$ cat config.mk
export PLATFORM = ihp-sg13g2
export DESIGN_NAME = bias_sched
export DESIGN_NICKNAME = d
export VERILOG_FILES = /design/src/rtl/bias_sched_pkg.sv /design/src/rtl/bias_rd_pipe.sv /design/src/rtl/bias_sched.sv
export SDC_FILE = /design/constraint.sdc
export NUM_CORES = 1
export LEC_CHECK = 0
export ABC_AREA = 1
export ABC_CLOCK_PERIOD_IN_PS = 1600
export BUFFER_PORTS_ARGS = -buffer_cell sg13g2_buf_4
export CORE_MARGIN = 20
export CORE_UTILIZATION = 52
export CTS_BUF_LIST = sg13g2_buf_8
export DETAILED_ROUTE_END_ITERATION = 12
export PLACE_DENSITY = 0.8
export SLEW_MARGIN = 20
export SYNTH_ARGS = -nofsm -noshare
export SYNTH_HDL_FRONTEND = slang
export SYNTH_SLANG_ARGS = --single-unit
export TNS_END_PERCENT = 5
$ cat constraint.sdc
create_clock -name clk -period 1.6 [get_ports clk]
set_input_delay 0.32 -clock clk [delete_from_list [all_inputs] [get_ports clk]]
set_output_delay 0.32 -clock clk [all_outputs]
set_load 0.005 [all_outputs]
$ cat src/rtl/bias_sched_pkg.sv
// Shared types and defaults for the bias scheduler and its read pipeline.
package bias_sched_pkg;

    localparam int BIAS_CORE       = 8;
    localparam int BIAS_RD_LAT_DEF = 2;

    typedef enum logic [2:0] {
        IDLE,
        FETCH,
        WAIT,
        RUN,
        NEXT,
        DONE
    } bias_sched_state_t;

    function automatic logic [31:0] sat_inc32(input logic [31:0] v);
        return (v == 32'hFFFF_FFFF) ? v : v + 32'd1;
    endfunction

endpackage

$ cat src/rtl/bias_rd_pipe.sv
// Delays a read-valid and lane index by the memory latency and decodes
// the result into a one-hot register write strobe.
module bias_rd_pipe #(
    parameter int DEPTH = 2,
    parameter int CORE  = 8,
    parameter int LW    = 3
) (
    input  logic            clk,
    input  logic            xrst,
    input  logic            i_valid,
    input  logic [LW-1:0]   i_lane,
    output logic            o_valid,
    output logic [LW-1:0]   o_lane,
    output logic [CORE-1:0] o_we
);

    logic [DEPTH-1:0] r_vld;
    logic [LW-1:0]    r_lane [DEPTH];

    always_ff @(posedge clk or negedge xrst) begin
        if (!xrst) begin
            r_vld <= '0;
            for (int i = 0; i < DEPTH; i++) r_lane[i] <= '0;
        end else begin
            r_vld[0]  <= i_valid;
            r_lane[0] <= i_lane;
            for (int i = 1; i < DEPTH; i++) begin
                r_vld[i]  <= r_vld[i-1];
                r_lane[i] <= r_lane[i-1];
            end
        end
    end

    assign o_valid = r_vld[DEPTH-1];
    assign o_lane  = r_lane[DEPTH-1];

    genvar gi;
    generate
        for (gi = 0; gi < CORE; gi++) begin : g_we
            assign o_we[gi] = r_vld[DEPTH-1] && (r_lane[DEPTH-1] == LW'(gi));
        end
    endgenerate

endmodule

$ cat src/rtl/bias_sched.sv
// Per-layer bias loader: fetches CORE biases per channel group, then gates the
// ctrl stream into the bias stage. Define BIAS_SCHED_PERF_EN to add stall_cnt.
module bias_sched
    import bias_sched_pkg::*;
#(
    parameter int CORE   = BIAS_CORE,
    parameter int BWIDTH = 16,
    parameter int AWIDTH = 12,
    parameter int NWIDTH = 10,
    parameter int RD_LAT = BIAS_RD_LAT_DEF
) (
    input  logic              clk,
    input  logic              xrst,
    input  logic              req,
    input  logic [NWIDTH-1:0] n_out,
    input  logic [AWIDTH-1:0] base_addr,
    output logic              mem_re,
    output logic [AWIDTH-1:0] mem_addr,
    input  logic [BWIDTH-1:0] mem_rdata,
    output logic [CORE-1:0]   bias_we,
    output logic [BWIDTH-1:0] bias_wdata,
    input  logic              in_start,
    input  logic              in_valid,
    input  logic              in_stop,
    output logic              out_start,
    output logic              out_valid,
    output logic              out_stop,
    output logic              busy,
    output logic              ack,
    output logic              err
`ifdef BIAS_SCHED_PERF_EN
    ,
    output logic [31:0]       stall_cnt
`endif
);

    localparam int LW = (CORE > 1) ? $clog2(CORE) : 1;
    // One extra bit so grp_base+CORE cannot overflow near the top of n_out.
    localparam int GW = NWIDTH + 1;

    bias_sched_state_t r_state;
    logic [NWIDTH-1:0] r_n;
    logic [AWIDTH-1:0] r_base;
    logic [GW-1:0]     r_grp;
    logic [LW-1:0]     r_lane;
    logic [LW-1:0]     r_last;
    logic              r_mem_re;
    logic [AWIDTH-1:0] r_mem_addr;
    logic              r_out_start;
    logic              r_out_valid;
    logic              r_out_stop;
    logic              r_busy;
    logic              r_ack;
    logic              r_err;

    logic [GW-1:0]     w_grp_nxt;
    logic              w_pipe_valid;
    logic [LW-1:0]     w_pipe_lane;
    logic [CORE-1:0]   w_pipe_we;

    function automatic logic [LW-1:0] f_last(input logic [GW-1:0] rem);
        return (rem >= GW'(CORE)) ? LW'(CORE - 1) : LW'(rem - GW'(1));
    endfunction

    assign w_grp_nxt = r_grp + GW'(CORE);

    always_ff @(posedge clk or negedge xrst) begin
        if (!xrst) begin
            r_state     <= IDLE;
            r_n         <= '0;
            r_base      <= '0;
            r_grp       <= '0;
            r_lane      <= '0;
            r_last      <= '0;
            r_mem_re    <= 1'b0;
            r_mem_addr  <= '0;
            r_out_start <= 1'b0;
            r_out_valid <= 1'b0;
            r_out_stop  <= 1'b0;
            r_busy      <= 1'b0;
            r_ack       <= 1'b0;
            r_err       <= 1'b0;
        end else begin
            r_ack       <= 1'b0;
            r_out_start <= (r_state == RUN) && in_start;
            r_out_valid <= (r_state == RUN) && in_valid;
            r_out_stop  <= (r_state == RUN) && in_stop;
            if ((r_state != RUN) && (in_start || in_valid || in_stop))
                r_err <= 1'b1;

            case (r_state)
                IDLE: begin
                    if (req) begin
                        r_n    <= n_out;
                        r_base <= base_addr;
                        r_grp  <= '0;
                        r_busy <= 1'b1;
                        if (n_out == '0) begin
                            r_state <= DONE;
                        end else begin
                            r_state    <= FETCH;
                            r_mem_re   <= 1'b1;
                            r_mem_addr <= base_addr;
                            r_lane     <= '0;
                            r_last     <= f_last(GW'(n_out));
                        end
                    end
                end
                FETCH: begin
                    if (r_lane == r_last) begin
                        r_mem_re <= 1'b0;
                        r_state  <= WAIT;
                    end else begin
                        r_lane     <= r_lane + LW'(1);
                        r_mem_addr <= r_mem_addr + AWIDTH'(1);
                    end
                end
                WAIT: begin
                    if (w_pipe_valid && (w_pipe_lane == r_last))
                        r_state <= RUN;
                end
                RUN: begin
                    if (in_stop)
                        r_state <= NEXT;
                end
                NEXT: begin
                    r_grp <= w_grp_nxt;
                    if (w_grp_nxt >= GW'(r_n)) begin
                        r_state <= DONE;
                    end else begin
                        r_state    <= FETCH;
                        r_mem_re   <= 1'b1;
                        r_mem_addr <= r_base + AWIDTH'(w_grp_nxt);
                        r_lane     <= '0;
                        r_last     <= f_last(GW'(r_n) - w_grp_nxt);
                    end
                end
                DONE: begin
                    r_ack   <= 1'b1;
                    r_busy  <= 1'b0;
                    r_state <= IDLE;
                end
                default: r_state <= IDLE;
            endcase
        end
    end

    bias_rd_pipe #(
        .DEPTH (RD_LAT),
        .CORE  (CORE),
        .LW    (LW)
    ) u_rd_pipe (
        .clk     (clk),
        .xrst    (xrst),
        .i_valid (r_mem_re),
        .i_lane  (r_lane),
        .o_valid (w_pipe_valid),
        .o_lane  (w_pipe_lane),
        .o_we    (w_pipe_we)
    );

    assign mem_re     = r_mem_re;
    assign mem_addr   = r_mem_addr;
    assign bias_we    = w_pipe_we;
    // Read data is only meaningful on write cycles; keep the bus quiet otherwise.
    assign bias_wdata = w_pipe_valid ? mem_rdata : '0;
    assign out_start  = r_out_start;
    assign out_valid  = r_out_valid;
    assign out_stop   = r_out_stop;
    assign busy       = r_busy;
    assign ack        = r_ack;
    assign err        = r_err;

`ifdef BIAS_SCHED_PERF_EN
    logic [31:0] r_stall_cnt;

    always_ff @(posedge clk or negedge xrst) begin
        if (!xrst) begin
            r_stall_cnt <= '0;
        end else if ((r_state == IDLE) && req) begin
            r_stall_cnt <= '0;
        end else if (r_busy && ((r_state == FETCH) || (r_state == WAIT) || (r_state == NEXT))) begin
            r_stall_cnt <= sat_inc32(r_stall_cnt);
        end
    end

    assign stall_cnt = r_stall_cnt;
`endif

endmodule

$ cat ihp-sg13g2_excerpts/config.mk
# Some lines of ihp-sg13g2/config.mk
# The design's config.mk overrides what is set with ?=.
export DONT_USE_CELLS += \
sg13g2_lgcp_1 \
sg13g2_sighold \
sg13g2_slgcp_1 \
sg13g2_dfrbp_2
export CORE_MARGIN ?= 17.5
export PLACE_DENSITY ?= 0.65
export MIN_ROUTING_LAYER    ?= Metal2
export MAX_ROUTING_LAYER    ?= Metal5
$ cat ihp-sg13g2_excerpts/tech.lef
# Some lines of ihp-sg13g2/lef/sg13g2_tech.lef
LAYER Metal2
  TYPE ROUTING ;
  DIRECTION VERTICAL ;
  PITCH 0.48 ;
  WIDTH 0.20 ;
END Metal2
LAYER Metal3
  TYPE ROUTING ;
  DIRECTION HORIZONTAL ;
  PITCH 0.42 ;
  WIDTH 0.20 ;
END Metal3
LAYER Metal4
  TYPE ROUTING ;
  DIRECTION VERTICAL ;
  PITCH 0.48 ;
  WIDTH 0.20 ;
END Metal4
LAYER Metal5
  TYPE ROUTING ;
  DIRECTION HORIZONTAL ;
  PITCH 0.42 ;
  WIDTH 0.20 ;
END Metal5
# Some lines of ihp-sg13g2/lef/sg13g2_stdcell.lef
SITE CoreSite
  CLASS CORE ;
  SIZE 0.48 BY 3.78 ;
END CoreSite
$ cat ihp-sg13g2_excerpts/setRC.tcl
# Some lines of ihp-sg13g2/setRC.tcl
# Resistance in kohm and capacitance in pF, per um of wire. Final timing uses extracted values instead.
set_layer_rc -layer Metal2 -resistance 2.53519E-03 -capacitance 1.69121E-04
set_layer_rc -layer Metal3 -resistance 1.54329E-03 -capacitance 1.82832E-04
set_layer_rc -layer Metal4 -resistance 6.31424E-04 -capacitance 1.66454E-04
set_layer_rc -layer Metal5 -resistance 6.84051E-04 -capacitance 8.57431E-05
set_wire_rc -signal -resistance 2.07259E-03 -capacitance 1.73072E-04
set_wire_rc -clock -resistance 2.48603E-03 -capacitance 1.44812E-04
$ cat ihp-sg13g2_excerpts/cells.lib
/* Parts of the Liberty data used for synthesis and timing (excerpt, values as in the source).
   Cells: for some kinds of gate, the type with the most total area after synthesis. It also covers
   part of the worst setup path after layout. Some of that path's arcs have their delay table, in
   full. Other cells, attributes and tables are omitted. */
/* ihp-sg13g2/lib/sg13g2_stdcell_typ_1p20V_25C.lib */
library (sg13g2_stdcell_typ_1p20V_25C) {
  delay_model : table_lookup;
  capacitive_load_unit (1,pf);
  leakage_power_unit : "1pW";
  time_unit : "1ns";
  voltage_unit : "1V";
  input_threshold_pct_fall : 50;
  input_threshold_pct_rise : 50;
  nom_temperature : 25;
  nom_voltage : 1.2;
  output_threshold_pct_fall : 50;
  output_threshold_pct_rise : 50;
  slew_lower_threshold_pct_fall : 20;
  slew_lower_threshold_pct_rise : 20;
  slew_upper_threshold_pct_fall : 80;
  slew_upper_threshold_pct_rise : 80;
  operating_conditions (sg13g2_stdcell_typ_1p20V_25C) {
    process : 1;
    temperature : 25;
    voltage : 1.2;
  }
  lu_table_template (TIMING_DELAY_7x7ds1) {
    variable_1 : input_net_transition;
    variable_2 : total_output_net_capacitance;
  }
  cell (sg13g2_dfrbpq_1) {
    area : 48.9888;
    cell_leakage_power : 510.516;
    pin (Q) {
      direction : "output";
      function : "IQ";
    }
    pin (CLK) {
      direction : "input";
      capacitance : 0.00276968;
      rise_capacitance : 0.00296935;
      fall_capacitance : 0.00253673;
    }
    pin (D) {
      direction : "input";
      capacitance : 0.00141962;
      rise_capacitance : 0.00140953;
      fall_capacitance : 0.00142972;
    }
    pin (RESET_B) {
      direction : "input";
      capacitance : 0.00508666;
      rise_capacitance : 0.00509659;
      fall_capacitance : 0.00507838;
    }
    ff (IQ,IQN) {
      clear : "RESET_B'";
      clocked_on : "CLK";
      next_state : "D";
    }
  }
  cell (sg13g2_dfrbpq_2) {
    area : 50.8032;
    pin (Q) {
      direction : "output";
      function : "IQ";
      timing () {
        related_pin : "CLK";
        timing_sense : non_unate;
        timing_type : rising_edge;
        cell_rise (TIMING_DELAY_7x7ds1) {
          index_1 ("0.0186, 0.0966, 0.174, 0.3294, 0.6408, 1.263, 2.5074");
          index_2 ("0.001, 0.0468, 0.078, 0.1296, 0.216, 0.36, 0.6");
          values ( \
            "0.167479, 0.239245, 0.282804, 0.354412, 0.474129, 0.673521, 1.006", \
            "0.205028, 0.276785, 0.320311, 0.392013, 0.511729, 0.711206, 1.04357", \
            "0.230715, 0.302456, 0.345941, 0.417511, 0.537241, 0.736556, 1.0695", \
            "0.269105, 0.340814, 0.384362, 0.455974, 0.575667, 0.774967, 1.10725", \
            "0.3243, 0.396061, 0.439583, 0.511148, 0.630938, 0.830225, 1.16242", \
            "0.400433, 0.47233, 0.515871, 0.587529, 0.707205, 0.906748, 1.23883", \
            "0.502744, 0.575123, 0.618683, 0.690349, 0.810033, 1.00941, 1.34157" \
          );
        }
      }
    }
    pin (CLK) {
      direction : "input";
      capacitance : 0.00277906;
      rise_capacitance : 0.00297907;
      fall_capacitance : 0.00254571;
    }
    pin (D) {
      direction : "input";
      capacitance : 0.00142328;
      rise_capacitance : 0.00141333;
      fall_capacitance : 0.00143324;
    }
    pin (RESET_B) {
      direction : "input";
      capacitance : 0.00513072;
      rise_capacitance : 0.00514108;
      fall_capacitance : 0.00512209;
    }
    ff (IQ,IQN) {
      clear : "RESET_B'";
      clocked_on : "CLK";
      next_state : "D";
    }
  }
  cell (sg13g2_inv_1) {
    area : 5.4432;
    cell_leakage_power : 63.0032;
    pin (Y) {
      direction : "output";
      function : "!(A)";
    }
    pin (A) {
      direction : "input";
      capacitance : 0.00286745;
      rise_capacitance : 0.0029192;
      fall_capacitance : 0.00281571;
    }
  }
  cell (sg13g2_nand2_1) {
    area : 7.2576;
    cell_leakage_power : 81.2456;
    pin (Y) {
      direction : "output";
      function : "!(A*B)";
    }
    pin (A) {
      direction : "input";
      capacitance : 0.00288593;
      rise_capacitance : 0.00292764;
      fall_capacitance : 0.00284422;
    }
    pin (B) {
      direction : "input";
      capacitance : 0.00297812;
      rise_capacitance : 0.00309603;
      fall_capacitance : 0.0028602;
    }
  }
  cell (sg13g2_nand3_1) {
    area : 9.072;
    pin (Y) {
      direction : "output";
      function : "!(A*B*C)";
      timing () {
        related_pin : "C";
        timing_sense : negative_unate;
        timing_type : combinational;
        cell_fall (TIMING_DELAY_7x7ds1) {
          index_1 ("0.0186, 0.0966, 0.174, 0.3294, 0.6408, 1.263, 2.5074");
          index_2 ("0.001, 0.0234, 0.039, 0.0648, 0.108, 0.18, 0.3");
          values ( \
            "0.0571511, 0.192513, 0.285443, 0.439264, 0.696317, 1.12471, 1.839", \
            "0.0828929, 0.223763, 0.317191, 0.471129, 0.728545, 1.15743, 1.87152", \
            "0.099889, 0.250183, 0.344842, 0.499122, 0.756678, 1.18554, 1.8998", \
            "0.123249, 0.295429, 0.395541, 0.55316, 0.811579, 1.24064, 1.95658", \
            "0.153729, 0.37037, 0.482429, 0.65214, 0.919915, 1.35218, 2.06685", \
            "0.191117, 0.4857, 0.621321, 0.817591, 1.11162, 1.56554, 2.29138", \
            "0.248953, 0.650458, 0.832689, 1.07665, 1.42319, 1.93123, 2.70611" \
          );
        }
      }
    }
    pin (A) {
      direction : "input";
      capacitance : 0.00287977;
      rise_capacitance : 0.00291574;
      fall_capacitance : 0.0028438;
    }
    pin (B) {
      direction : "input";
      capacitance : 0.00300949;
      rise_capacitance : 0.00311491;
      fall_capacitance : 0.00290407;
    }
    pin (C) {
      direction : "input";
      capacitance : 0.00297917;
      rise_capacitance : 0.00310025;
      fall_capacitance : 0.00285809;
    }
  }
  cell (sg13g2_nor2b_2) {
    area : 12.7008;
    pin (Y) {
      direction : "output";
      function : "!(A+!B_N)";
      timing () {
        related_pin : "B_N";
        timing_sense : positive_unate;
        timing_type : combinational;
        cell_rise (TIMING_DELAY_7x7ds1) {
          index_1 ("0.0186, 0.0966, 0.174, 0.3294, 0.6408, 1.263, 2.5074");
          index_2 ("0.001, 0.0468, 0.078, 0.1296, 0.216, 0.36, 0.6");
          values ( \
            "0.0785573, 0.213982, 0.30378, 0.452294, 0.700361, 1.11411, 1.80351", \
            "0.116584, 0.252127, 0.34221, 0.490906, 0.739416, 1.15316, 1.84362", \
            "0.14183, 0.278166, 0.368214, 0.51686, 0.765546, 1.17908, 1.86885", \
            "0.178896, 0.316831, 0.406917, 0.555457, 0.803968, 1.21797, 1.90772", \
            "0.230183, 0.372619, 0.462722, 0.611102, 0.859727, 1.27363, 1.96328", \
            "0.299348, 0.451771, 0.541562, 0.690273, 0.938432, 1.35275, 2.04218", \
            "0.39223, 0.563752, 0.653312, 0.801278, 1.05065, 1.46385, 2.15312" \
          );
        }
      }
    }
    pin (A) {
      direction : "input";
      capacitance : 0.00567165;
      rise_capacitance : 0.00582798;
      fall_capacitance : 0.00551533;
    }
    pin (B_N) {
      direction : "input";
      capacitance : 0.00268047;
      rise_capacitance : 0.00272502;
      fall_capacitance : 0.00263592;
    }
  }
}
## Use of the excerpt's cells after synthesis

Cells by type:

| cell | count | total area (µm²) |
|---|---|---|
| dfrbpq_1 | 66 | 3233.3 |
| nand2_1 | 138 | 1001.5 |
| inv_1 | 83 | 451.8 |
| nand3_1 | 44 | 399.2 |
| nor2b_2 | 3 | 38.1 |
| other types (23) | 221 | 2129.9 |
| all cells | 555 | 7253.8 |

## Slew, load and delay along the final worst setup path

Extracted parasitics: loads include the wires, and delays are computed at the effective capacitance, not at the whole load.

| launch | value |
|---|---|
| path kind | register to register |
| launch clock arrival | 0.2226 ns |

Arcs:

| cell | arc | transitions | wire delay to the input (ns) | slew at the input (ns) | load (pF) | arc delay (ns) |
|---|---|---|---|---|---|---|
| dfrbpq_2 | CLK->Q | rise->rise | 0.0000 | 0.0306 | 0.0157 | 0.1963 |
| nand3_1 | B->Y | rise->fall | 0.0001 | 0.0449 | 0.0130 | 0.1360 |
| buf_1 | A->X | fall->fall | 0.0002 | 0.1290 | 0.0101 | 0.1170 |
| xnor2_1 | B->Y | fall->fall | 0.0002 | 0.0427 | 0.0124 | 0.1284 |
| buf_1 | A->X | fall->fall | 0.0001 | 0.0946 | 0.0113 | 0.1104 |
| nand2_2 | A->Y | fall->rise | 0.0003 | 0.0450 | 0.0130 | 0.0462 |
| nor2b_2 | B_N->Y | rise->rise | 0.0002 | 0.0469 | 0.0097 | 0.1179 |
| nand3_1 | C->Y | rise->fall | 0.0002 | 0.0617 | 0.0084 | 0.1168 |
| nor3_2 | A->Y | fall->rise | 0.0001 | 0.0963 | 0.0087 | 0.1294 |
| nor2_2 | B->Y | rise->fall | 0.0001 | 0.0978 | 0.0064 | 0.0505 |
| nand2_2 | B->Y | fall->rise | 0.0000 | 0.0314 | 0.0078 | 0.0388 |
| nand2_2 | A->Y | rise->fall | 0.0001 | 0.0308 | 0.0071 | 0.0449 |
| nand2_2 | A->Y | fall->rise | 0.0000 | 0.0390 | 0.0116 | 0.0420 |
| nor2b_2 | A->Y | rise->fall | 0.0001 | 0.0513 | 0.0118 | 0.0439 |
| buf_8 | A->X | fall->fall | 0.0001 | 0.0355 | 0.0790 | 0.0970 |
| buf_8 | A->X | fall->fall | 0.0028 | 0.0450 | 0.0156 | 0.0808 |
| o21ai_1 | A2->Y | fall->rise | 0.0001 | 0.0222 | 0.0067 | 0.0998 |

| end of the path | value |
|---|---|
| arrival | 1.8235 ns |
| required time | 1.6861 ns |
| setup slack | -0.1374 ns |

==> summary.md <==
| Metric | Value |
|---|---|
| Status | finished with violations |
| Avg Cell Area, Syn | roughly 13 µm² |
| Port Buf Inserts | between 80 and 90 |
| Die width | roughly 160 µm |
| Starting Density | 0.5439 |
| Top cells by area, synth | dfrbpq_1 45%, nand2_1 14%, inv_1 6.2% |
| Die area | approximately 25000 µm² |
| Synth-to-Final Area Change | 34.74% |
| Root buf cell | buf_8 |
| Synthesis Warnings | 1 |
| CP Max Fanout | 6 |
| P_leak | between 0.3 and 0.4 µW |
| Core region area | 13340 µm² |
| Initial antenna violation count | 0 |
| Die Y-Extent | between 150 and 200 µm |
| Total Nets Final | 781 |
| DRT Wirelength | between 15000 and 20000 µm |
| Pre-Repair DR Iteration Count | 4 |
| Drt wl/cell | approximately 22 µm |
| Share of cells above drive strength 1 | 0.2230 |
| Initial drt markers | 240 |
| Final hold vios | 0 |
| Diodes inserted | 0 |
| Clock slew seen by the registers of the worst setup and hold paths | approximately 0.030 ns |
| Overall Power | about 8300 µW |
| # hold bufs at CTS | 0 |
| Largest net degree at the start of global routing | 17 |
| CP required | ~1.7 ns |
| Syn Nets | between 500 and 600 |
| GRT Total Usage | 0.08984 |
| Crit share post-route | 1.086 |
| Setup Viol. Count Final | 20 |
| Vias per inst | 5.681 |
| Share of the synthesized area in the top cell type | 0.4457 |
| Detailed-route via count | around 4300 |
| Failing checks | max-fanout violations, negative setup slack |
| Hold crit path type | reg2reg |
| Worst-Margin Slew | around 0.31 ns |
| Overflow after GRT | 0 |
| Worst skew pair latency | 0.22 ns |
| Dpl cells | roughly 700 |
| CP Capture Type | flip-flop |
| Finished Layout Cells | 749 |
| Critical path type | reg2reg |
| DRC violations left | 0 |
| Synth Cell Area | about 7300 µm² |
| Worst EP arrival | 1.82 ns |
| Top cells by count, synth | 138 x nand2_1, 83 x inv_1, 66 x dfrbpq_1 |
| Slew HR | 0.8765 |
| Max H-tree Level | 4 |
| # Taps | 0 |
| Most frequent cell after synthesis | nand2_1 |
| Max-slew violations | 0 |
| Io pins | a little under 90 |
| Final WS setup | -0.1374 ns |
| Worst vdd ir | about 14 mV |
| Antenna-violating nets left | 0 |
| Fmax | 0.5756 GHz |
| Pwr Density | about 850 nW/µm² |
| Hold slack final | 0.1914 ns |
| # rows | 30 |
| Pins over their fanout limit | 1 |
| Clk buf depth | 2 |
| Skew final | 0.005140 ns |
| DP HPWL | between 10000 and 15000 µm |
| Vias in the first global route | 4103 |
| MaxCap Viol Count | 0 |
| First-pass GRT wire length | roughly 26000 µm |
| Tmin final | 1.737 ns |
| Sum Neg Setup Slack | -2.319 ns |
| Yosys reg bits | between 60 and 70 |
| Distinct cells, synth | 28 |
| Gp weighted congestion | about 0.52 |
| Post-synthesis cell count | approximately 560 |
| Seq/Total Area, Yosys | 0.4457 |
| Area leader, netlist | dfrbpq_1 |
| Post-synth top flop | dfrbpq_1 |
| Clock Sinks | 66 |
| TritonCTS clock tree | done |
| Total CTS buffers | 17 |
| Unrepaired setup endpoints after global routing | yes |
| Worst Setup Start Kind | flip-flop |
| Pre-CTS WS | -0.1438 ns |
critical path: stages (launching register included):
cell and delay (ns):
dfrbpq_2 0.20, nand3_1 0.14, buf_1 0.12, xnor2_1 0.13, buf_1 0.11, nand2_2 0.05
nor2b_2 0.12, nand3_1 0.12, nor3_2 0.13, nor2_2 0.05, nand2_2 0.04, nand2_2 0.04
nand2_2 0.04, nor2b_2 0.04, buf_8 0.10, buf_8 0.08, o21ai_1 0.10
power by group:
part | total (µW) | switching (µW) | internal [µW]
combinational | 3620 | 1900 | 1710
clock | 1290 | 494 | 798
sequential | 3430 | 310 | 3120
path summary, 6_finish.rpt:
path	start	slack, ns	to	cells past startpoint
max in group asynchronous	xrst	0.81	mem_addr[4]	3
max reg2reg	r_grp[4]	-0.14	mem_addr[5]	16
min	u_rd_pipe.r_lane[5]	0.19	u_rd_pipe.o_lane[2]	0
min reg2reg	u_rd_pipe.r_lane[5]	0.19	u_rd_pipe.o_lane[2]	0
min in group asynchronous	xrst	0.32	u_rd_pipe.r_lane[5]	1
max	r_grp[4]	-0.14	mem_addr[5]	16
logic make-up (layout without fill, tap and decap cells):
group | after synthesis | after routing | synth area share
AO/OA/AOI/OAI | 78 | 78 | 0.09928
multiplexers | 3 | 3 | 0.007504
AND/OR/NAND/NOR | 285 | 285 | 0.3159
XOR/XNOR | 19 | 19 | 0.03802
buffers and inverters | 104 | 298 | 0.09355
flip-flops | 66 | 66 | 0.4457
what timing repair did:
action	4_1_cts	5_1_grt
resized for setup	33	21
setup buffers	6	5
cloned	0	0
pin swaps	11	13
setup endpoints to repair	20	20
layout make-up:
cell class / instances / area (µm²)
fillers: 601 / 3562
multi-input cells: 385 / 3487
flip-flops and latches: 66 / 3239
repair buffers: 182 / 2099
inverters: 85 / 471.7
clock buffers: 17 / 401.0
clock inverters: 14 / 76.20
flip-flops by register name, summed over array words and instances (netlist names), 2 cells and up:
| signal | count |
|---|---|
| u_rd_pipe.r_vld | 2 |
| r_grp | 8 |
| r_base | 12 |
| r_lane | 3 |
| mem_addr | 12 |
| r_last | 3 |
| u_rd_pipe.o_lane | 3 |
| r_n | 10 |
| u_rd_pipe.r_lane | 3 |
| r_state | 3 |
placed cells by master (no fill, tap or decap), drive strengths merged:
master	synthesis	layout
o21ai	37	37
inv	85	99
a21o	1	1
xnor2	14	14
nand4	5	5
nand2b	9	9
buf	19	199
xor2	5	5
a21oi	35	35
nand2	142	142
nor2b	10	10
nand3b	4	4
nand3	44	44
or2	2	2
nor3	18	18
nor2	49	49
and2	1	1
a22oi	5	5
mux2	3	3
dfrbpq	66	66
nor4	1	1
layer usage:
metal   wire length [µm]  track usage
Metal5                 0            0
Metal3              6802       0.1334
Metal4               846     0.002783
Metal2              8591       0.2353
through the flow:
stage	instance area, µm²	utilization
detailed placement	8947	0.6709
finish	9774	0.7329
global placement	8947	0.6709
CTS	9669	0.7250
floorplan	7254	-
global route	9774	0.7329
(Power assumes the default switching activity.)
